This design was run with a modified .lib file in place of the original IHP SG13G2 PDK's. Gate delays, capacitances and power were changed (see the excerpt below), so these are not the results of the original IHP SG13G2. The PDK's .lef, .gds and wire RC files are unchanged.

File: src/rtl/watch_pkg.sv
// Shared definitions for the multi-alarm watch core.
//   state_t    : edit/display FSM state (3-bit, also exported as edit_field)
//   MAX_*      : wrap points of the binary time registers
//   bcd_split  : binary 0..99 -> {tens, units} BCD nibbles
package watch_pkg;

  typedef enum logic [2:0] {
    NORMAL  = 3'd0,
    SET_HR  = 3'd1,
    SET_MIN = 3'd2,
    ALM_HR  = 3'd3,
    ALM_MIN = 3'd4,
    ALM_EN  = 3'd5
  } state_t;

  localparam logic [4:0] MAX_HOUR = 5'd23;
  localparam logic [5:0] MAX_MIN  = 6'd59;
  localparam logic [5:0] MAX_SEC  = 6'd59;

  function automatic logic [7:0] bcd_split(input logic [6:0] v);
    return {4'(v / 7'd10), 4'(v % 7'd10)};
  endfunction

endpackage

File: src/rtl/watch_alarm_slot.sv
// One alarm slot: stored HH:MM plus enable, edited by single-cycle strobes.
//   clk, rst            : clock, asynchronous active-high reset
//   inc_hour/inc_min    : increment stored hour (wrap 23->0) / minute (wrap 59->0)
//   tog_en              : toggle enable
//   cur_hour/cur_min    : current time of day
//   alm_hour/alm_min    : stored alarm time (for display)
//   match               : combinational, enabled and HH:MM equals current time
module watch_alarm_slot
  import watch_pkg::*;
(
  input  logic       clk,
  input  logic       rst,
  input  logic       inc_hour,
  input  logic       inc_min,
  input  logic       tog_en,
  input  logic [4:0] cur_hour,
  input  logic [5:0] cur_min,
  output logic [4:0] alm_hour,
  output logic [5:0] alm_min,
  output logic       match
);

  logic alm_en;

  always_ff @(posedge clk or posedge rst) begin
    if (rst) begin
      alm_hour <= '0;
      alm_min  <= '0;
      alm_en   <= 1'b0;
    end else begin
      if (inc_hour) alm_hour <= (alm_hour == MAX_HOUR) ? '0 : alm_hour + 5'd1;
      if (inc_min)  alm_min  <= (alm_min == MAX_MIN) ? '0 : alm_min + 6'd1;
      if (tog_en)   alm_en   <= ~alm_en;
    end
  end

  assign match = alm_en && (alm_hour == cur_hour) && (alm_min == cur_min);

endmodule

File: src/rtl/multi_alarm_watch_core.sv
// Timekeeping core: HH:MM:SS from a clock prescaler, NUM_ALARMS alarm slots with
// enable / snooze / auto-timeout ringing, 12/24h BCD display.
//   clk, rst                 : clock, asynchronous active-high reset
//   mode, set, snooze        : 1-cycle button pulses
//   fmt_12h                  : 1 = 12h display
//   *_hours_out/*_minutes_out: BCD digits of displayed HH:MM
//   pm_out                   : displayed hour >= 12
//   sec_out                  : seconds (binary)
//   edit_alarm, edit_field   : slot being edited, FSM state
//   alarm_sound, alarm_id    : ringing, slot that caused the current/last ring
module multi_alarm_watch_core
  import watch_pkg::*;
#(
  parameter int TICKS_PER_SEC = 1000,
  parameter int NUM_ALARMS    = 4,
  parameter int SNOOZE_MIN    = 5,
  parameter int RING_SEC      = 60,
  localparam int AW = (NUM_ALARMS > 1) ? $clog2(NUM_ALARMS) : 1
) (
  input  logic          clk,
  input  logic          rst,
  input  logic          mode,
  input  logic          set,
  input  logic          snooze,
  input  logic          fmt_12h,
  output logic [1:0]    tens_hours_out,
  output logic [3:0]    units_hours_out,
  output logic [2:0]    tens_minutes_out,
  output logic [3:0]    units_minutes_out,
  output logic          pm_out,
  output logic [5:0]    sec_out,
  output logic [AW-1:0] edit_alarm,
  output logic [2:0]    edit_field,
  output logic          alarm_sound,
  output logic [AW-1:0] alarm_id
);

  localparam int PW = (TICKS_PER_SEC > 1) ? $clog2(TICKS_PER_SEC) : 1;

  state_t          state;
  logic [PW-1:0]   presc;
  logic [5:0]      sec, min;
  logic [4:0]      hour;
  logic [7:0]      ring_cnt;
  logic            snz_pend;
  logic [4:0]      snz_hour;
  logic [5:0]      snz_min;

  logic [4:0]            slot_hour [NUM_ALARMS];
  logic [5:0]            slot_min  [NUM_ALARMS];
  logic [NUM_ALARMS-1:0] slot_match, inc_hour, inc_min, tog_en;

  logic frozen, sec_tick, at_minute, do_mode, do_set, hit, in_alm;
  logic [AW-1:0] hit_id;
  logic [6:0]    snz_sum;
  logic [4:0]    tgt_hour, disp_hour, shown_hour;
  logic [5:0]    tgt_min, disp_min;

  assign frozen    = (state == SET_HR) || (state == SET_MIN);
  assign sec_tick  = !frozen && (presc == PW'(TICKS_PER_SEC - 1));
  assign at_minute = !frozen && (sec == '0) && (presc == '0);
  // While ringing, mode/set only dismiss; mode takes priority over set.
  assign do_mode   = mode && !alarm_sound;
  assign do_set    = set && !mode && !alarm_sound;

  for (genvar i = 0; i < NUM_ALARMS; i++) begin : g_slot
    logic sel;
    assign sel         = do_set && (edit_alarm == AW'(i));
    assign inc_hour[i] = sel && (state == ALM_HR);
    assign inc_min[i]  = sel && (state == ALM_MIN);
    assign tog_en[i]   = sel && (state == ALM_EN);

    watch_alarm_slot u_slot (
      .clk      (clk),
      .rst      (rst),
      .inc_hour (inc_hour[i]),
      .inc_min  (inc_min[i]),
      .tog_en   (tog_en[i]),
      .cur_hour (hour),
      .cur_min  (min),
      .alm_hour (slot_hour[i]),
      .alm_min  (slot_min[i]),
      .match    (slot_match[i])
    );
  end

  always_comb begin
    hit    = 1'b0;
    hit_id = '0;
    for (int unsigned i = 0; i < NUM_ALARMS; i++) begin
      if (!hit && slot_match[i]) begin
        hit    = 1'b1;
        hit_id = AW'(i);
      end
    end
  end

  always_comb begin
    snz_sum  = {1'b0, min} + 7'(SNOOZE_MIN);
    tgt_hour = hour;
    tgt_min  = snz_sum[5:0];
    if (snz_sum > 7'd59) begin
      tgt_min  = 6'(snz_sum - 7'd60);
      tgt_hour = (hour == MAX_HOUR) ? '0 : hour + 5'd1;
    end
  end

  always_comb begin
    in_alm    = (state == ALM_HR) || (state == ALM_MIN) || (state == ALM_EN);
    disp_hour = in_alm ? slot_hour[edit_alarm] : hour;
    disp_min  = in_alm ? slot_min[edit_alarm] : min;
    shown_hour = disp_hour;
    if (fmt_12h) begin
      if (disp_hour == 5'd0)       shown_hour = 5'd12;
      else if (disp_hour > 5'd12)  shown_hour = disp_hour - 5'd12;
    end
  end

  assign {tens_hours_out, units_hours_out}     = 6'(bcd_split(7'(shown_hour)));
  assign {tens_minutes_out, units_minutes_out} = 7'(bcd_split(7'(disp_min)));
  assign pm_out     = disp_hour >= 5'd12;
  assign sec_out    = sec;
  assign edit_field = state;

  always_ff @(posedge clk or posedge rst) begin
    if (rst) begin
      state       <= NORMAL;
      edit_alarm  <= '0;
      presc       <= '0;
      sec         <= '0;
      min         <= '0;
      hour        <= '0;
      alarm_sound <= 1'b0;
      alarm_id    <= '0;
      ring_cnt    <= '0;
      snz_pend    <= 1'b0;
      snz_hour    <= '0;
      snz_min     <= '0;
    end else begin
      if (!frozen) begin
        if (sec_tick) begin
          presc <= '0;
          if (sec == MAX_SEC) begin
            sec <= '0;
            if (min == MAX_MIN) begin
              min  <= '0;
              hour <= (hour == MAX_HOUR) ? '0 : hour + 5'd1;
            end else begin
              min <= min + 6'd1;
            end
          end else begin
            sec <= sec + 6'd1;
          end
        end else begin
          presc <= presc + PW'(1);
        end
      end

      // Time edits only happen while frozen, so they never collide with the timebase.
      if (do_set && state == SET_HR)  hour <= (hour == MAX_HOUR) ? '0 : hour + 5'd1;
      if (do_set && state == SET_MIN) min  <= (min == MAX_MIN) ? '0 : min + 6'd1;

      if (do_mode) begin
        case (state)
          NORMAL:  state <= SET_HR;
          SET_HR:  state <= SET_MIN;
          SET_MIN: begin
            state <= ALM_HR;
            sec   <= '0;
            presc <= '0;
          end
          ALM_HR:  state <= ALM_MIN;
          ALM_MIN: state <= ALM_EN;
          ALM_EN: begin
            if (edit_alarm == AW'(NUM_ALARMS - 1)) begin
              state      <= NORMAL;
              edit_alarm <= '0;
            end else begin
              state      <= ALM_HR;
              edit_alarm <= edit_alarm + AW'(1);
            end
          end
          default: state <= NORMAL;
        endcase
      end

      if (alarm_sound) begin
        if (mode || set) begin
          alarm_sound <= 1'b0;
          snz_pend    <= 1'b0;
        end else if (snooze) begin
          alarm_sound <= 1'b0;
          snz_pend    <= 1'b1;
          snz_hour    <= tgt_hour;
          snz_min     <= tgt_min;
        end else if (sec_tick) begin
          if (ring_cnt == 8'(RING_SEC - 1)) alarm_sound <= 1'b0;
          else                              ring_cnt    <= ring_cnt + 8'd1;
        end
      end else if (at_minute) begin
        // A fresh slot match wins over (and cancels) a pending snooze.
        if (hit) begin
          alarm_sound <= 1'b1;
          alarm_id    <= hit_id;
          ring_cnt    <= '0;
          snz_pend    <= 1'b0;
        end else if (snz_pend && snz_hour == hour && snz_min == min) begin
          alarm_sound <= 1'b1;
          ring_cnt    <= '0;
          snz_pend    <= 1'b0;
        end
      end
    end
  end

endmodule
File: config.mk
export PLATFORM = ihp-sg13g2
export DESIGN_NAME = multi_alarm_watch_core
export DESIGN_NICKNAME = d
export VERILOG_FILES = /design/src/rtl/watch_pkg.sv /design/src/rtl/watch_alarm_slot.sv /design/src/rtl/multi_alarm_watch_core.sv
export SDC_FILE = /design/constraint.sdc
export NUM_CORES = 1
export LEC_CHECK = 0
export BUFFER_PORTS_ARGS = -buffer_cell sg13g2_buf_2
export CORE_ASPECT_RATIO = 0.5
export CORE_UTILIZATION = 45
export DETAILED_ROUTE_END_ITERATION = 16
export LIB_FILES = /design/modified/sg13g2_stdcell_typ_1p20V_25C.lib
export PLACE_DENSITY = 0.68
export SKIP_LAST_GASP = 1
export SLEW_MARGIN = 10
export SYNTH_ARGS = -nofsm -noshare
export SYNTH_HDL_FRONTEND = slang
export SYNTH_SLANG_ARGS = --single-unit
File: constraint.sdc
create_clock -name clk -period 2.9 [get_ports clk]
set_clock_uncertainty 0.05 [all_clocks]
set_input_delay 0.29 -clock clk [delete_from_list [all_inputs] [get_ports clk]]
set_output_delay 0.29 -clock clk [all_outputs]
set_load 0.03 [all_outputs]
File: ihp-sg13g2_excerpts/config.mk
# Excerpt of ihp-sg13g2/config.mk
# The design's config.mk overrides what is set with ?=.
export DONT_USE_CELLS += \
sg13g2_lgcp_1 \
sg13g2_sighold \
sg13g2_slgcp_1 \
sg13g2_dfrbp_2
export CORE_MARGIN ?= 17.5
export PLACE_DENSITY ?= 0.65
export MIN_ROUTING_LAYER    ?= Metal2
export MAX_ROUTING_LAYER    ?= Metal5
File: ihp-sg13g2_excerpts/tech.lef
# Excerpt of ihp-sg13g2/lef/sg13g2_tech.lef
LAYER Metal2
  TYPE ROUTING ;
  DIRECTION VERTICAL ;
  PITCH 0.48 ;
  WIDTH 0.20 ;
END Metal2
LAYER Metal3
  TYPE ROUTING ;
  DIRECTION HORIZONTAL ;
  PITCH 0.42 ;
  WIDTH 0.20 ;
END Metal3
LAYER Metal4
  TYPE ROUTING ;
  DIRECTION VERTICAL ;
  PITCH 0.48 ;
  WIDTH 0.20 ;
END Metal4
LAYER Metal5
  TYPE ROUTING ;
  DIRECTION HORIZONTAL ;
  PITCH 0.42 ;
  WIDTH 0.20 ;
END Metal5
# Excerpt of ihp-sg13g2/lef/sg13g2_stdcell.lef
SITE CoreSite
  CLASS CORE ;
  SIZE 0.48 BY 3.78 ;
END CoreSite
File: ihp-sg13g2_excerpts/setRC.tcl
# Excerpt of ihp-sg13g2/setRC.tcl
# kohm/um and pF/um, for estimates until the routed wires are extracted.
set_layer_rc -layer Metal2 -resistance 2.53519E-03 -capacitance 1.69121E-04
set_layer_rc -layer Metal3 -resistance 1.54329E-03 -capacitance 1.82832E-04
set_layer_rc -layer Metal4 -resistance 6.31424E-04 -capacitance 1.66454E-04
set_layer_rc -layer Metal5 -resistance 6.84051E-04 -capacitance 8.57431E-05
set_wire_rc -signal -resistance 2.07259E-03 -capacitance 1.73072E-04
set_wire_rc -clock -resistance 2.48603E-03 -capacitance 1.44812E-04
File: ihp-sg13g2_excerpts/modified/cells.lib
/* modified .lib (not the original values) */
/* Excerpt of the modified library that the flow read. Cells: for some kinds of gate, the type with
   the most instances after synthesis of run 1. It also covers part of the worst setup path after
   synthesis of run 1. Some of that path's arcs have their delay table, with only the index points
   near the path's slews and loads. Of an arc's conditions, only those that set its delay on the
   path are kept. The other tables are samples, cut to their first index points. Other cells,
   attributes and tables are omitted. */
/* /design/modified/sg13g2_stdcell_typ_1p20V_25C.lib (modified) */
library (sg13g2_stdcell_typ_1p20V_25C) {
  delay_model : table_lookup;
  capacitive_load_unit (1,pf);
  leakage_power_unit : "1pW";
  time_unit : "1ns";
  voltage_unit : "1V";
  input_threshold_pct_fall : 50;
  input_threshold_pct_rise : 50;
  nom_voltage : 1.2;
  output_threshold_pct_fall : 50;
  output_threshold_pct_rise : 50;
  slew_lower_threshold_pct_fall : 20;
  slew_lower_threshold_pct_rise : 20;
  slew_upper_threshold_pct_fall : 80;
  slew_upper_threshold_pct_rise : 80;
  power_lut_template (POWER_7x7ds1) {
    variable_1 : input_transition_time;
    variable_2 : total_output_net_capacitance;
  }
  lu_table_template (TIMING_DELAY_7x7ds1) {
    variable_1 : input_net_transition;
    variable_2 : total_output_net_capacitance;
  }
  power_lut_template (passive_POWER_7x1ds1) {
    variable_1 : input_transition_time;
  }
  cell (sg13g2_a21oi_1) {
    area : 9.072;
    cell_leakage_power : 140.807;
    pin (Y) {
      direction : "output";
      function : "!((A1*A2)+B1)";
      max_capacitance : 0.3;
    }
    pin (A1) {
      direction : "input";
      capacitance : 0.0029235;
    }
    pin (A2) {
      direction : "input";
      capacitance : 0.00295801;
    }
    pin (B1) {
      direction : "input";
      capacitance : 0.00279194;
    }
  }
  cell (sg13g2_a221oi_1) {
    area : 14.5152;
    pin (Y) {
      direction : "output";
      function : "!((A1*A2)+(B1*B2)+C1)";
      max_capacitance : 0.3;
      timing () {
        related_pin : "B1";
        timing_sense : negative_unate;
        timing_type : combinational;
        when : "(A1 * !A2 * B2 * !C1)";
        cell_fall (TIMING_DELAY_7x7ds1) {
          index_1 ("0.0186, 0.0966, 0.174");
          index_2 ("0.001, 0.0234");
          values ( \
            "0.0543815, 0.167246", \
            "0.0919099, 0.217612", \
            "0.115799, 0.262062" \
          );
        }
      }
    }
    pin (A1) {
      direction : "input";
      capacitance : 0.00287755;
    }
    pin (A2) {
      direction : "input";
      capacitance : 0.0029124;
    }
    pin (B1) {
      direction : "input";
      capacitance : 0.00283679;
    }
    pin (B2) {
      direction : "input";
      capacitance : 0.00292997;
    }
    pin (C1) {
      direction : "input";
      capacitance : 0.00277022;
    }
  }
  cell (sg13g2_and2_1) {
    area : 9.072;
    cell_leakage_power : 126.601;
    pin (X) {
      direction : "output";
      function : "(A*B)";
      max_capacitance : 0.3;
      timing () {
        related_pin : "A";
        timing_sense : positive_unate;
        timing_type : combinational;
        cell_rise (TIMING_DELAY_7x7ds1) {
          index_1 ("0.0186, 0.0966, 0.174");
          index_2 ("0.001, 0.0234");
          values ( \
            "0.0490601, 0.0999607", \
            "0.0728805, 0.124501", \
            "0.0885121, 0.140744" \
          );
        }
      }
    }
    pin (A) {
      direction : "input";
      capacitance : 0.00236458;
    }
    pin (B) {
      direction : "input";
      capacitance : 0.00235859;
    }
  }
  cell (sg13g2_buf_1) {
    area : 7.2576;
    cell_leakage_power : 81.6346;
    pin (X) {
      direction : "output";
      function : "A";
      max_capacitance : 0.3;
    }
    pin (A) {
      direction : "input";
      capacitance : 0.00208232;
    }
  }
  cell (sg13g2_buf_8) {
    area : 23.5872;
    pin (X) {
      direction : "output";
      function : "A";
      max_capacitance : 2.4;
      timing () {
        related_pin : "A";
        timing_sense : positive_unate;
        timing_type : combinational;
        cell_fall (TIMING_DELAY_7x7ds1) {
          index_1 ("0.0966, 0.174");
          index_2 ("0.001, 0.1872");
          values ( \
            "0.126249, 0.210358", \
            "0.157421, 0.244256" \
          );
        }
      }
    }
    pin (A) {
      direction : "input";
      capacitance : 0.00788052;
    }
  }
  cell (sg13g2_dfrbpq_1) {
    area : 48.9888;
    cell_leakage_power : 806.615;
    pin (Q) {
      direction : "output";
      function : "IQ";
      max_capacitance : 0.3;
      timing () {
        related_pin : "CLK";
        timing_sense : non_unate;
        timing_type : rising_edge;
        cell_rise (TIMING_DELAY_7x7ds1) {
          index_1 ("0.0186, 0.0966");
          index_2 ("0.0234, 0.039");
          values ( \
            "0.305747, 0.365523", \
            "0.358389, 0.418325" \
          );
        }
      }
    }
    pin (CLK) {
      direction : "input";
      capacitance : 0.00193878;
      internal_power () {
        rise_power (passive_POWER_7x1ds1) {
          index_1 ("0.0186, 0.0966, 0.174");
          values ( \
            "0.00784323, 0.00756895, 0.0075877" \
          );
        }
      }
    }
    pin (D) {
      direction : "input";
      capacitance : 0.000993734;
    }
    pin (RESET_B) {
      direction : "input";
      capacitance : 0.00356066;
    }
    ff (IQ,IQN) {
      clear : "RESET_B'";
      clocked_on : "CLK";
      next_state : "D";
    }
  }
  cell (sg13g2_inv_1) {
    area : 5.4432;
    cell_leakage_power : 82.5342;
    pin (Y) {
      direction : "output";
      function : "!(A)";
      max_capacitance : 0.3;
      timing () {
        related_pin : "A";
        timing_sense : negative_unate;
        timing_type : combinational;
        cell_rise (TIMING_DELAY_7x7ds1) {
          index_1 ("0.0186, 0.0966, 0.174");
          index_2 ("0.001, 0.0234");
          values ( \
            "0.0238551, 0.0984804", \
            "0.0462067, 0.14776", \
            "0.0573728, 0.186795" \
          );
        }
      }
    }
    pin (A) {
      direction : "input";
      capacitance : 0.0025807;
    }
  }
  cell (sg13g2_mux2_1) {
    area : 18.144;
    cell_leakage_power : 204.461;
    pin (X) {
      direction : "output";
      function : "(!S*A0)+(S*A1)";
      max_capacitance : 0.3;
      timing () {
        related_pin : "S";
        timing_sense : negative_unate;
        timing_type : combinational;
        when : "(A0 * !A1)";
        cell_fall (TIMING_DELAY_7x7ds1) {
          index_1 ("0.0186, 0.0966");
          index_2 ("0.001, 0.0234, 0.039, 0.0648");
          values ( \
            "0.139993, 0.206731, 0.243219, 0.302038", \
            "0.173712, 0.240377, 0.276988, 0.335817" \
          );
        }
      }
    }
    pin (A0) {
      direction : "input";
      capacitance : 0.00236347;
    }
    pin (A1) {
      direction : "input";
      capacitance : 0.00245192;
    }
    pin (S) {
      direction : "input";
      capacitance : 0.00429276;
    }
  }
  cell (sg13g2_nand2_1) {
    area : 7.2576;
    cell_leakage_power : 59.3093;
    pin (Y) {
      direction : "output";
      function : "!(A*B)";
      max_capacitance : 0.3;
    }
    pin (A) {
      direction : "input";
      capacitance : 0.00216445;
    }
    pin (B) {
      direction : "input";
      capacitance : 0.00223359;
    }
  }
  cell (sg13g2_nand3b_1) {
    area : 12.7008;
    pin (Y) {
      direction : "output";
      function : "!(!A_N*B*C)";
      max_capacitance : 0.3;
      timing () {
        related_pin : "B";
        timing_sense : negative_unate;
        timing_type : combinational;
        cell_fall (TIMING_DELAY_7x7ds1) {
          index_1 ("0.0186, 0.0966, 0.174");
          index_2 ("0.001, 0.0234");
          values ( \
            "0.0590431, 0.202041", \
            "0.0850793, 0.237236", \
            "0.102917, 0.269892" \
          );
        }
      }
    }
    pin (A_N) {
      direction : "input";
      capacitance : 0.00166692;
    }
    pin (B) {
      direction : "input";
      capacitance : 0.00222982;
    }
    pin (C) {
      direction : "input";
      capacitance : 0.00224238;
    }
  }
  cell (sg13g2_nor2_1) {
    area : 7.2576;
    cell_leakage_power : 90.3866;
    pin (Y) {
      direction : "output";
      function : "!(A+B)";
      max_capacitance : 0.3;
      timing () {
        related_pin : "A";
        timing_sense : negative_unate;
        timing_type : combinational;
        cell_rise (TIMING_DELAY_7x7ds1) {
          index_1 ("0.0186, 0.0966");
          index_2 ("0.001, 0.0234, 0.039");
          values ( \
            "0.0474011, 0.195396, 0.296846", \
            "0.07414, 0.230565, 0.332357" \
          );
        }
      }
    }
    pin (A) {
      direction : "input";
      capacitance : 0.00215888;
    }
    pin (B) {
      direction : "input";
      capacitance : 0.00207253;
    }
  }
  cell (sg13g2_o21ai_1) {
    area : 9.072;
    cell_leakage_power : 92.4472;
    pin (Y) {
      direction : "output";
      function : "!((A1+A2)*B1)";
      max_capacitance : 0.3;
      timing () {
        related_pin : "A1";
        timing_sense : negative_unate;
        timing_type : combinational;
        cell_rise (TIMING_DELAY_7x7ds1) {
          index_1 ("0.0966, 0.174, 0.3294");
          index_2 ("0.001, 0.0234, 0.039");
          values ( \
            "0.135395, 0.363565, 0.516414", \
            "0.161715, 0.402946, 0.556355", \
            "0.199056, 0.47502, 0.634869" \
          );
        }
      }
      internal_power () {
        related_pin : "B1";
        rise_power (POWER_7x7ds1) {
          index_1 ("0.0186, 0.0966");
          index_2 ("0.001, 0.0234");
          values ( \
            "0.00110473, 0.00143974", \
            "0.00100468, 0.00128577" \
          );
        }
      }
    }
    pin (A1) {
      direction : "input";
      capacitance : 0.00259609;
    }
    pin (A2) {
      direction : "input";
      capacitance : 0.00257226;
    }
    pin (B1) {
      direction : "input";
      capacitance : 0.00247142;
    }
  }
  cell (sg13g2_or2_1) {
    area : 9.072;
    cell_leakage_power : 141.321;
    pin (X) {
      direction : "output";
      function : "(A+B)";
      max_capacitance : 0.3;
      timing () {
        related_pin : "A";
        timing_sense : positive_unate;
        timing_type : combinational;
        cell_rise (TIMING_DELAY_7x7ds1) {
          index_1 ("0.0186, 0.0966, 0.174");
          index_2 ("0.001, 0.0234");
          values ( \
            "0.043966, 0.095426", \
            "0.0729537, 0.124822", \
            "0.0916477, 0.144194" \
          );
        }
      }
    }
    pin (A) {
      direction : "input";
      capacitance : 0.00167875;
    }
    pin (B) {
      direction : "input";
      capacitance : 0.00156204;
    }
  }
  cell (sg13g2_xnor2_1) {
    area : 14.5152;
    cell_leakage_power : 144.128;
    pin (Y) {
      direction : "output";
      function : "!(A^B)";
      max_capacitance : 0.3;
      timing () {
        related_pin : "A";
        timing_sense : non_unate;
        timing_type : combinational;
        cell_rise (TIMING_DELAY_7x7ds1) {
          index_1 ("0.0186, 0.0966, 0.174");
          index_2 ("0.001, 0.0234, 0.039");
          values ( \
            "0.0429729, 0.147268, 0.218314", \
            "0.0647309, 0.172681, 0.244014", \
            "0.0782473, 0.19463, 0.26658" \
          );
        }
      }
      internal_power () {
        related_pin : "B";
        rise_power (POWER_7x7ds1) {
          index_1 ("0.0186, 0.0966, 0.174");
          index_2 ("0.001, 0.0234");
          values ( \
            "0.0081933, 0.00815925", \
            "0.00784599, 0.00800837", \
            "0.00785174, 0.00802273" \
          );
        }
      }
    }
    pin (A) {
      direction : "input";
      capacitance : 0.00404769;
    }
    pin (B) {
      direction : "input";
      capacitance : 0.00366358;
    }
  }
}
Results with the modified .lib:
======== The excerpt's cells in the synthesized netlist of run 1 ========
instances and area
  cell              count  total area (µm²)
  dfrbpq_1          103    5045.8
  xnor2_1           88     1277.3
  o21ai_1           66     598.8
  nand2_1           62     450.0
  nor2_1            52     377.4
  buf_1             31     225.0
  inv_1             30     163.3
  mux2_1            27     489.9
  a21oi_1           23     208.7
  and2_1            19     172.4
  buf_8             13     306.6
  or2_1             10     90.7
  a221oi_1          5      72.6
  nand3b_1          5      63.5
  other types (23)  223    2757.6
  total             757    12299.5

======== Worst setup path after synthesis of run 1, arc by arc ========
No wires, ideal clock.
start of the path
  path kind ............................... register to output
  launch clock arrival .................... 0.0000 ns
arcs
  cell      timing arc  transitions   input transition (ns)  output load (pF)  cell delay (ns)  arrival at the output (ns)
  dfrbpq_1  CLK to Q    rise to rise  0.0000                 0.0380            0.3492           0.3492
  buf_8     A to X      rise to rise  0.2230                 0.0185            0.1724           0.5215
  nand3b_1  B to Y      rise to fall  0.0410                 0.0078            0.1104           0.6319
  buf_8     A to X      fall to fall  0.1124                 0.0140            0.1385           0.7704
  nand2_2   B to Y      fall to rise  0.0307                 0.0167            0.0545           0.8249
  buf_8     A to X      rise to rise  0.0513                 0.0420            0.1107           0.9356
  mux2_1    S to X      rise to fall  0.0447                 0.0347            0.2445           1.1801
  o21ai_1   A1 to Y     fall to rise  0.1256                 0.0028            0.1643           1.3444
  a221oi_1  B1 to Y     rise to fall  0.1053                 0.0024            0.1028           1.4471
  o21ai_1   A2 to Y     fall to rise  0.0835                 0.0300            0.4140           1.8611
at the end point
  data arrival time ....................... 1.8611 ns
  data required time ...................... 2.5600 ns
  slack ................................... 0.6989 ns

Results with the modified .lib:
==> impl_metrics.yaml, run 1 <==
clocking:
  htree_levels: 4
  cts_buffers: 17
  cts_setup_buffers: 0
  cts_buffer_depth: 2
  clk_pin_slew_worst_paths_ns: 0.04
  root_buffer: "buf_8"
  clock_latency_ns: 0.38
  cts_tree: "done"
  cts.sinks: 103
floorplanning:
  rows: 30
  initial_utilization_pct: 46.50
  well_tap_count: 0
  die_y_um: 151.9
  io_pins: 34
  dieArea_um2: 40830
  fp.dieW_um: 268.8
  core-area_um2: 26450
min_path:
  min_path_cells: 3
  min_path_type: "in2reg"
  hp-start: "snooze"
logic_synthesis:
  ys_types: 37
  ys_ff_latch: 103
  ys_top_cells_by_count: "dfrbpq_1 (103), xnor2_1 (88), o21ai_1 (66), nand2_1 (62), nor2_1 (52)"
  synth_area_leader_cell: "dfrbpq_1"
  syn-instance-count: 757
  synth-main-ff-cell: "dfrbpq_1"
  synth.area.top_cells: "dfrbpq_1 (41%), xnor2_1 (10%), o21ai_1 (4.9%)"
  synth_area_um2: 12300
  syn_nets: 763
  syn-mean-instance-area_um2: 16.25
  seq_area_frac_synth_pct: 41.02
  synth_most_common_cell: "dfrbpq_1"
  yosysTopAreaCellShare_pct: 41.02
  ys_warn_count: 1
worst_setup_path:
  r2r-start: "edit_alarm[0]$_DFFE_PP0P_"
  critical_path_class: "reg2out"
  start_kind: "register"
  setup.worst_path.start: "edit_alarm[0]$_DFFE_PP0P_"
  arrival_ns: 2.34
  crit_required_ns: 2.56
  worstPathMaxFanout: 8
  endpoint_kind: "output port"
  rr_worst_depth: 7
global_routing:
  grt_max_degree: 17
  grt_pass1_vias: 5260
  grt_antenna_before_repair: 0
  grt_usage_pct: 6.783
  grt_overflow: 0
  grt_pass1_wl_mm: 33.42
detailed_routing:
  drtAntennaViolNets: 0
  first_pass_iters: 4
  vias_per_cell: 6.393
  wl_per_cell_um: 25.58
  route.detailed.drc: 0
  vias: 5089
  drtIter0Drc: 212
  totalWireLength_mm: 20.36
timing:
  worst_pin_slew_ns: 0.3761
  period_share_pct: 92.32
  fin_tns_setup_ns: 0
  setup_violations: 0
  fmax_ghz: 0.3735
  final_max_slew_viol_count: 0
  rsz0062_at_grt: "no"
  slew-limit-headroom_pct: 85.00
  fin_crit_ns: 2.677
  drv_fanout: 1
  hold_viol: 0
placement:
  dp_hpwl_mm: 15.72
  gp_congestion: 0.4413
  port_buffers: 33
  placed_cell_area_um2: 12170
outcome:
  status: "complete, but fails checks"
  failed_checks: "fanout limit"
flow_run:
  maxCapViolCount: 0
layout:
  fill_cells: 1520
  nNetsFinal: 795
  num_antenna_cells: 0
  final_area_um2: 12990
  syn_to_final_growth_pct: 5.635
  drive_gt1_share_pct: 8.794
power:
  p_leak_nw: 871.8
  pwr_density_cell_nw_per_um2: 336.6
  max-vdd-ir-drop_mv: 4.292
==> critical path, cell delays in order, from the launching register on <==
cell and delay [ns]:
dfrbpq_1 0.41, buf_2 0.29, mux4_1 0.27, mux2_1 0.13, buf_1 0.15, nand2b_2 0.16, mux2_1 0.13, a221oi_1 0.18
a21oi_1 0.07, buf_2 0.17
==> metrics by stage <==
stage,cells,power [mW],hold slack [ns],util (%),worst slack [ns]
CTS,796,4.395,0.1563,49.09,0.08577
global route,796,4.630,0.1791,49.12,0.01115
finish,796,4.373,0.1650,49.12,0.2228
global placement,770,3.231,0.2776,46.01,0.5624
floorplan,757,3.040,0.2617,-,0.6989
detailed placement,770,3.264,0.2797,46.01,0.5055
==> report_power, final <==
part	switching (mW)	internal, mW
Clock	0.360	0.753
Combinational	0.741	0.694
Sequential	0.204	1.62
Total	1.31	3.07
==> final timing paths <==
kind / slack (ns) / to
max in group asynchronous: 1.67 / g_slot[2].u_slot.alm_min[2]$_DFFE_PP0P_
worst max-delay path: 0.22 / units_minutes_out[2]
min in group asynchronous: 0.24 / ring_cnt[3]$_DFFE_PP0P_
worst min-delay path: 0.16 / snz_pend$_DFFE_PP0P_
worst max register to register: 0.86 / g_slot[1].u_slot.alm_min[4]$_DFFE_PP0P_
worst min register to register: 0.30 / g_slot[1].u_slot.alm_en$_DFFE_PP0P_
==> routing by layer <==
metal | up-vias | track usage, % | wire (µm)
Metal5 | - | 0 | 7
Metal4 | 2 | 0 | 213
Metal3 | 59 | 10.89 | 9223
Metal2 | 2317 | 16.86 | 10920
Metal1 | 2711 | - | -
==> layout make-up <==
cell class	instances	area (µm²)	share of cell area [%]
Clock buffer	26	814.7	6.270
Inverter	31	170.6	1.313
Multi-Input combinational cell	552	6289	48.40
Sequential cell	103	5046	38.84
Timing Repair Buffer	84	673.1	5.181
==> state kept, by name, summed over array words and instances (netlist names) <==
name                    count
snz_pend                    1
alarm_id                    2
snz_min                     6
edit_field                  3
g_slot.u_slot.alm_en        4
alarm_sound                 1
ring_cnt                    8
hour                        5
g_slot.u_slot.alm_min      24
sec_out                     6
min                         6
snz_hour                    5
presc                      10
g_slot.u_slot.alm_hour     20
edit_alarm                  2
==> cells in the final DEF (no fill, tap or decap), drive strengths merged <==
cell and count:
or3 3, dfrbpq 103, inv 31, nand3b 5
or2 10, a21o 16, nor2b 13, o21ai 66
nand2b 18, a221oi 5, mux4 11, nor4 8
mux2 29, nand4 27, nor3 19, xor2 22
nand2 64, a21oi 25, and4 4, a22oi 8
and3 4, xnor2 88, buf 110, nor2 55
and2 19, nand3 33
==> what timing repair did <==
item                       CTS  global route
setup endpoints to repair    0             3
resized for setup            0             3
hold buffers                 0             0
==> cell families after synthesis <==
group	share of synthesized area (%)
flops	41.02
mux	7.715
simple gates	20.65
buf+inv	7.877
compound gates	9.748
xor+xnor	12.98
(Power assumes the default switching activity.)
==> run 2: changes to the inputs <==
CORE_UTILIZATION = 62   (was 45)
GPL_TIMING_DRIVEN = 1   (was default)
PLACE_DENSITY = 0.87   (was 0.68)
Results with the modified .lib:
==> run 2 against run 1 <==
Against the previous run:
- critical path type unchanged
- sequential cell count unchanged
- highest routed layer is now Metal4
- clock power about the same
- utilization increased by 20 points
- non-clock buffer count increased by 5
- cell area increased by 0.34%
- the run still ends with fanout limit unresolved
- routed wire length increased by 7.6%
- critical path depth increased by 3
- register-to-register slack got worse by 0.15 ns
- global-route usage increased by 2.7 points
- sequential share of layout area decreased by 0.13 points
- die area decreased by 23%
==> impl_metrics.yaml, run 2 (synthesized netlist as in run 1, its figures left out) <==
worst_setup_path:
  crit_chain: "nand3b_1, buf_1, buf_1, buf_1, buf_1, buf_1, a22oi_1, o21ai_1, nand2_1, a22oi_1, a22oi_1, buf_2"
  cpMostUsedCell: "buf_1"
  arrival_ns: 2.40
  critical_path_class: "reg2out"
  crit_required_ns: 2.56
  slowest_delay_ns: 0.35
  start_kind: "register"
  critPathSlowestCell: "a22oi_1"
  worstPathMaxFanout: 8
  endpoint_kind: "output port"
floorplanning:
  rows: 25
  fp.dieW_um: 234.2
  dieArea_um2: 31520
  core-area_um2: 18780
  die_y_um: 134.6
  initial_utilization_pct: 65.50
  well_tap_count: 0
  io_pins: 34
detailed_routing:
  first_pass_iters: 7
  vias: 5537
  vias_per_cell: 6.913
  drtIter0Drc: 509
  wl_metal2_mm: 11.66
  wl_per_cell_um: 27.34
  route.detailed.drc: 0
  route.metal3.wl_mm: 9.078
  totalWireLength_mm: 21.90
  drtAntennaViolNets: 0
  wl_metal4_mm: 1.167
outcome:
  failed_checks: "fanout limit"
  status: "complete, but fails checks"
timing:
  whs_ns: 0.2049
  slew-limit-headroom_pct: 82.63
  hold_viol: 0
  fmax_ghz: 0.3656
  setup_ws_ns: 0.1645
  fin_crit_ns: 2.736
  final_max_slew_viol_count: 0
  setup_violations: 0
  period_share_pct: 94.33
  drv_fanout: 1
  worst_pin_slew_ns: 0.4355
power:
  max-vdd-ir-drop_mv: 6.990
  p_total_mw: 4.445
  p_leak_nw: 439.1
  pwr_density_cell_nw_per_um2: 341.0
layout:
  seq_area_um2: 5046
  num_antenna_cells: 0
  largest_reg_flops: 24
  reg_top3: "g_slot.u_slot.alm_min: 24 flops, g_slot.u_slot.alm_hour: 20 flops, presc: 10 flops"
  final_area_um2: 13040
  top_register: "g_slot.u_slot.alm_min"
  nNetsFinal: 800
  drive_gt1_share_pct: 8.614
  mostFrequentLayoutCell: "dfrbpq_1"
  syn_to_final_growth_pct: 5.989
  fill_cells: 812
  final_cell_mix: "dfrbpq_1 (103), xnor2_1 (88), o21ai_1 (66)"
  final_cells: 801
  multiInputGateArea_um2: 6285
clocking:
  htree_levels: 4
  root_buffer: "buf_8"
  cts.sinks: 103
  cts_buffer_depth: 2
  cts_hold_buf: 0
  clock_latency_ns: 0.38
  cts_tree: "done"
  clk_pin_slew_worst_paths_ns: 0.04
  cts_buffers: 17
placement:
  dp_hpwl_mm: 15.81
  placed_cell_area_um2: 12170
  gp_congestion: 0.4587
  pre_cts_ws_ns: 0.6173
  dp.cells: 770
  port_buffers: 33
global_routing:
  grt_pass1_vias: 5314
  grt_overflow: 0
  grt_pass1_wl_mm: 35.34
  grt_max_degree: 17
  grt_usage_pct: 9.514
  grt_antenna_before_repair: 0
flow_run:
  maxCapViolCount: 0
min_path:
  min_path_type: "in2reg"
run 2: changes by cell type in the layout (fill, tap and decap cells not counted), sizes merged:
| cell | delta |
|---|---|
| buf | +5 |
run 2: per-stage QoR:
stage	utilization, %	TNS [ns]
global placement	64.83	0
CTS	69.17	0
detailed placement	64.83	0
floorplan	-	0
global route	69.42	-0.07658
finish	69.42	0
run 2: final timing paths:
kind                            cells past startpoint  slack, ns                                 from                                      end
worst max-delay path                               12       0.16            edit_field[0]$_DFFE_PP0P_                        tens_hours_out[0]
worst min-delay path                                4       0.20                                 mode  g_slot[2].u_slot.alm_min[0]$_DFFE_PP0P_
worst max register to register                      7       0.71            edit_alarm[0]$_DFFE_PP0P_  g_slot[1].u_slot.alm_min[5]$_DFFE_PP0P_
worst min register to register                      1       0.30  g_slot[3].u_slot.alm_en$_DFFE_PP0P_      g_slot[3].u_slot.alm_en$_DFFE_PP0P_
max in group asynchronous                           5       1.60                                  rst  g_slot[2].u_slot.alm_min[2]$_DFFE_PP0P_
min in group asynchronous                           2       0.31                                  rst                      hour[4]$_DFFE_PP0P_
run 2: power breakdown:
part	switching, mW	internal (mW)	total [mW]
Clock	0.364	0.753	1.12
Combinational	0.791	0.701	1.49
Sequential	0.215	1.62	1.84
Total	1.37	3.07	4.44
run 2: worst max-delay path: cells and delay by family, from the launching register on:
kind / cells / cell delay (ns)
and+or+nand+nor: 2 / 0.31
AOI/OAI and AO/OA: 4 / 0.70
buffers and inverters: 6 / 0.70
DFF: 1 / 0.30
run 2: cell type report:
class / count / area share [%]
inverter: 31 / 1.308
clock buffer: 26 / 6.249
multi-input combinational: 552 / 48.21
timing repair buffer: 89 / 5.525
sequential: 103 / 38.71
run 2: what timing repair did:
| item | CTS | global route |
|---|---|---|
| setup endpoints to repair | 0 | 1 |
| resized for setup | 0 | 2 |
| setup buffers | 0 | 5 |
run 2: routing by layer:
layer | part of all wire (%) | track usage [%]
Metal2 | 53 | 25.62
Metal3 | 41 | 13.66
Metal4 | 5.3 | 0.3147
Metal5 | 0 | 0
==> run 3: changes to the inputs <==
BUFFER_PORTS_ARGS = default   (was -buffer_cell sg13g2_buf_2)
CORE_UTILIZATION = 64   (was 62)
DONT_BUFFER_PORTS = 1   (was default)
PLACE_DENSITY = 0.88   (was 0.87)
Results with the modified .lib:
==> run 3 against run 2 <==
Against the previous run:
- the flow still finishes with violations (fanout limit)
- fmax fell by 1.2%
- count of clock-buffer cells in the layout did not move
- combinational power decreased by 6%
- die area is 2.5% lower
- clock power about the same
- sequential power about the same
- cell area down 1.9%
- utilization shrank 0.17 points
- sequential share of layout area increased by 0.76 points
- worst setup slack worse by 0.032 ns
- critical path type unchanged
- critical endpoint is now units_minutes_out[2]
==> impl_metrics.yaml, run 3 (synthesized netlist as in run 1, its figures left out) <==
min_path:
  min_to: "g_slot[2].u_slot.alm_en$_DFFE_PP0P_"
  min_path_type: "in2reg"
  hp-start: "mode"
  min_path_cells: 3
flow_run:
  maxCapViolCount: 0
floorplanning:
  fp.dieW_um: 231.1
  initial_utilization_pct: 66.62
  rows: 25
  core-area_um2: 18460
  dieArea_um2: 30740
  well_tap_count: 0
  io_pins: 34
  die_y_um: 133.0
clocking:
  clock_latency_ns: 0.37
  root_buffer: "buf_8"
  cts_hold_buf: 0
  htree_levels: 4
  cts_buffers: 17
  cts_tree: "done"
  clk_pin_slew_worst_paths_ns: 0.04
  cts_buffer_depth: 2
  cts.sinks: 103
layout:
  largest_reg_flops: 24
  post-route-util_pct: 69.25
  num_antenna_cells: 0
  syn_to_final_growth_pct: 3.939
  final_cells: 772
  reg_top3: "g_slot.u_slot.alm_min: 24 flops, g_slot.u_slot.alm_hour: 20 flops, presc: 10 flops"
  nNetsFinal: 771
  top_register: "g_slot.u_slot.alm_min"
  fill_cells: 779
  drive_gt1_share_pct: 5.311
  final_cell_mix: "dfrbpq_1 (103), xnor2_1 (88), o21ai_1 (66)"
  mostFrequentLayoutCell: "dfrbpq_1"
worst_setup_path:
  rr_worst_depth: 7
  r2r_slack_ns: 0.58
  start_kind: "register"
  reg2reg_to: "g_slot[1].u_slot.alm_min[4]$_DFFE_PP0P_"
  crit_required_ns: 2.56
  r2r-start: "edit_alarm[0]$_DFFE_PP0P_"
  critPathSlowestCell: "dfrbpq_1"
  critical_path_class: "reg2out"
  crit_chain: "nand3b_1, buf_4, nand2_2, buf_2, mux2_1, buf_1, inv_1, mux2_1, a221oi_1, a21oi_1, buf_2"
  arrival_ns: 2.43
  path_buf_inv: 5
  slowest_delay_ns: 0.33
  endpoint_kind: "output port"
  crit_family: "buffers and inverters"
  setup.worst_path.start: "edit_field[0]$_DFFE_PP0P_"
  worstPathMaxFanout: 8
power:
  p_sw_mw: 1.346
  switching_share_pct: 30.75
  seq_power_share_pct: 42.5
  p_comb_share_pct: 32.0
  power.internal_mw: 3.032
  max-vdd-ir-drop_mv: 3.786
  p_total_mw: 4.379
  clockPowerShare_pct: 25.5
  p_leak_nw: 437.1
  pwr_density_cell_nw_per_um2: 342.5
global_routing:
  grt_max_degree: 17
  grt_pass1_wl_mm: 33.77
  grt_usage_pct: 9.238
  grt_overflow: 0
  grt_pass1_vias: 5135
  grt_antenna_before_repair: 0
placement:
  dp.cells: 743
  port_buffers: 0
  pre_cts_ws_ns: 0.4566
  gp_congestion: 0.4811
  dp_hpwl_mm: 15.44
detailed_routing:
  route.detailed.drc: 0
  drtAntennaViolNets: 0
  wl_per_cell_um: 27.76
  totalWireLength_mm: 21.43
  vias: 5344
  route.metal3.wl_mm: 8.907
  wl_metal2_mm: 11.33
  wl_metal4_mm: 1.172
  vias_per_cell: 6.922
  first_pass_iters: 4
  drtIter0Drc: 388
timing:
  period_share_pct: 95.44
  hold_viol: 0
  drv_fanout: 1
  setup_ws_ns: 0.1323
  final_max_slew_viol_count: 0
  worst_pin_slew_ns: 0.3775
  setup_violations: 0
  fmax_ghz: 0.3613
  whs_ns: 0.05885
  fin_crit_ns: 2.768
  slew-limit-headroom_pct: 84.94
outcome:
  status: "complete, but fails checks"
  failed_checks: "fanout limit"
==> run 3: cell types whose count changed in the layout (fill, tap and decap cells not counted), sizes merged <==
cell / change
buf: -29
==> run 3: worst max path at each step <==
stage | end | slack (ns) | depth (start not counted)
floorplan | units_hours_out[1] | 0.70 | 9
CTS | units_minutes_out[2] | 0.09 | 10
global placement | units_minutes_out[2] | 0.63 | 10
detailed placement | units_minutes_out[2] | 0.46 | 10
finish | units_minutes_out[2] | 0.13 | 11
global route | units_minutes_out[2] | -0.05 | 11
==> run 3: power groups by stage <==
stage	sequential (mW)	clock, mW	combinational (mW)
after floorplan	1.78	0	1.26
after CTS	1.85	1.12	1.38
after detailed placement	1.87	0	1.36
after global placement	1.85	0	1.32
after global routing	1.89	1.18	1.53
final	1.86	1.12	1.40
==> run 3: final cells by class <==
type,count,area (µm²),share of cell area [%]
Multi-Input combinational cell,552,6285,49.16
Sequential cell,103,5046,39.47
Timing Repair Buffer,60,468.1,3.662
Inverter,31,170.6,1.334
Clock buffer,26,814.7,6.372
==> run 3: metrics by stage <==
| step | TNS [ns] | area, µm² |
|---|---|---|
| finish | 0 | 12780 |
| global route | -0.1184 | 12780 |
| CTS | 0 | 12750 |
| detailed placement | 0 | 11930 |
| global placement | 0 | 11930 |
| floorplan | 0 | 12300 |
==> run 3: tightest hold or removal path, delay by kind of cell <==
kind                      cells  cell delay (ns)
and+or+nand+nor               2             0.10
xor gates and xnor gates      1             0.04
==> run 3: routing by layer <==
metal / track usage [%] / vias to the layer above / share of wire, %
Metal1: - / 2671 / -
Metal2: 24.66 / 2475 / 53
Metal4: 0.08772 / 6 / 5.5
Metal5: 0 / - / 0.093
Metal3: 13.62 / 192 / 42
==> run 3: repair_timing <==
action,4_1_cts,5_1_grt
setup endpoints to repair,1,8
resized for setup,1,1
setup buffers,0,3
pin swaps,0,1
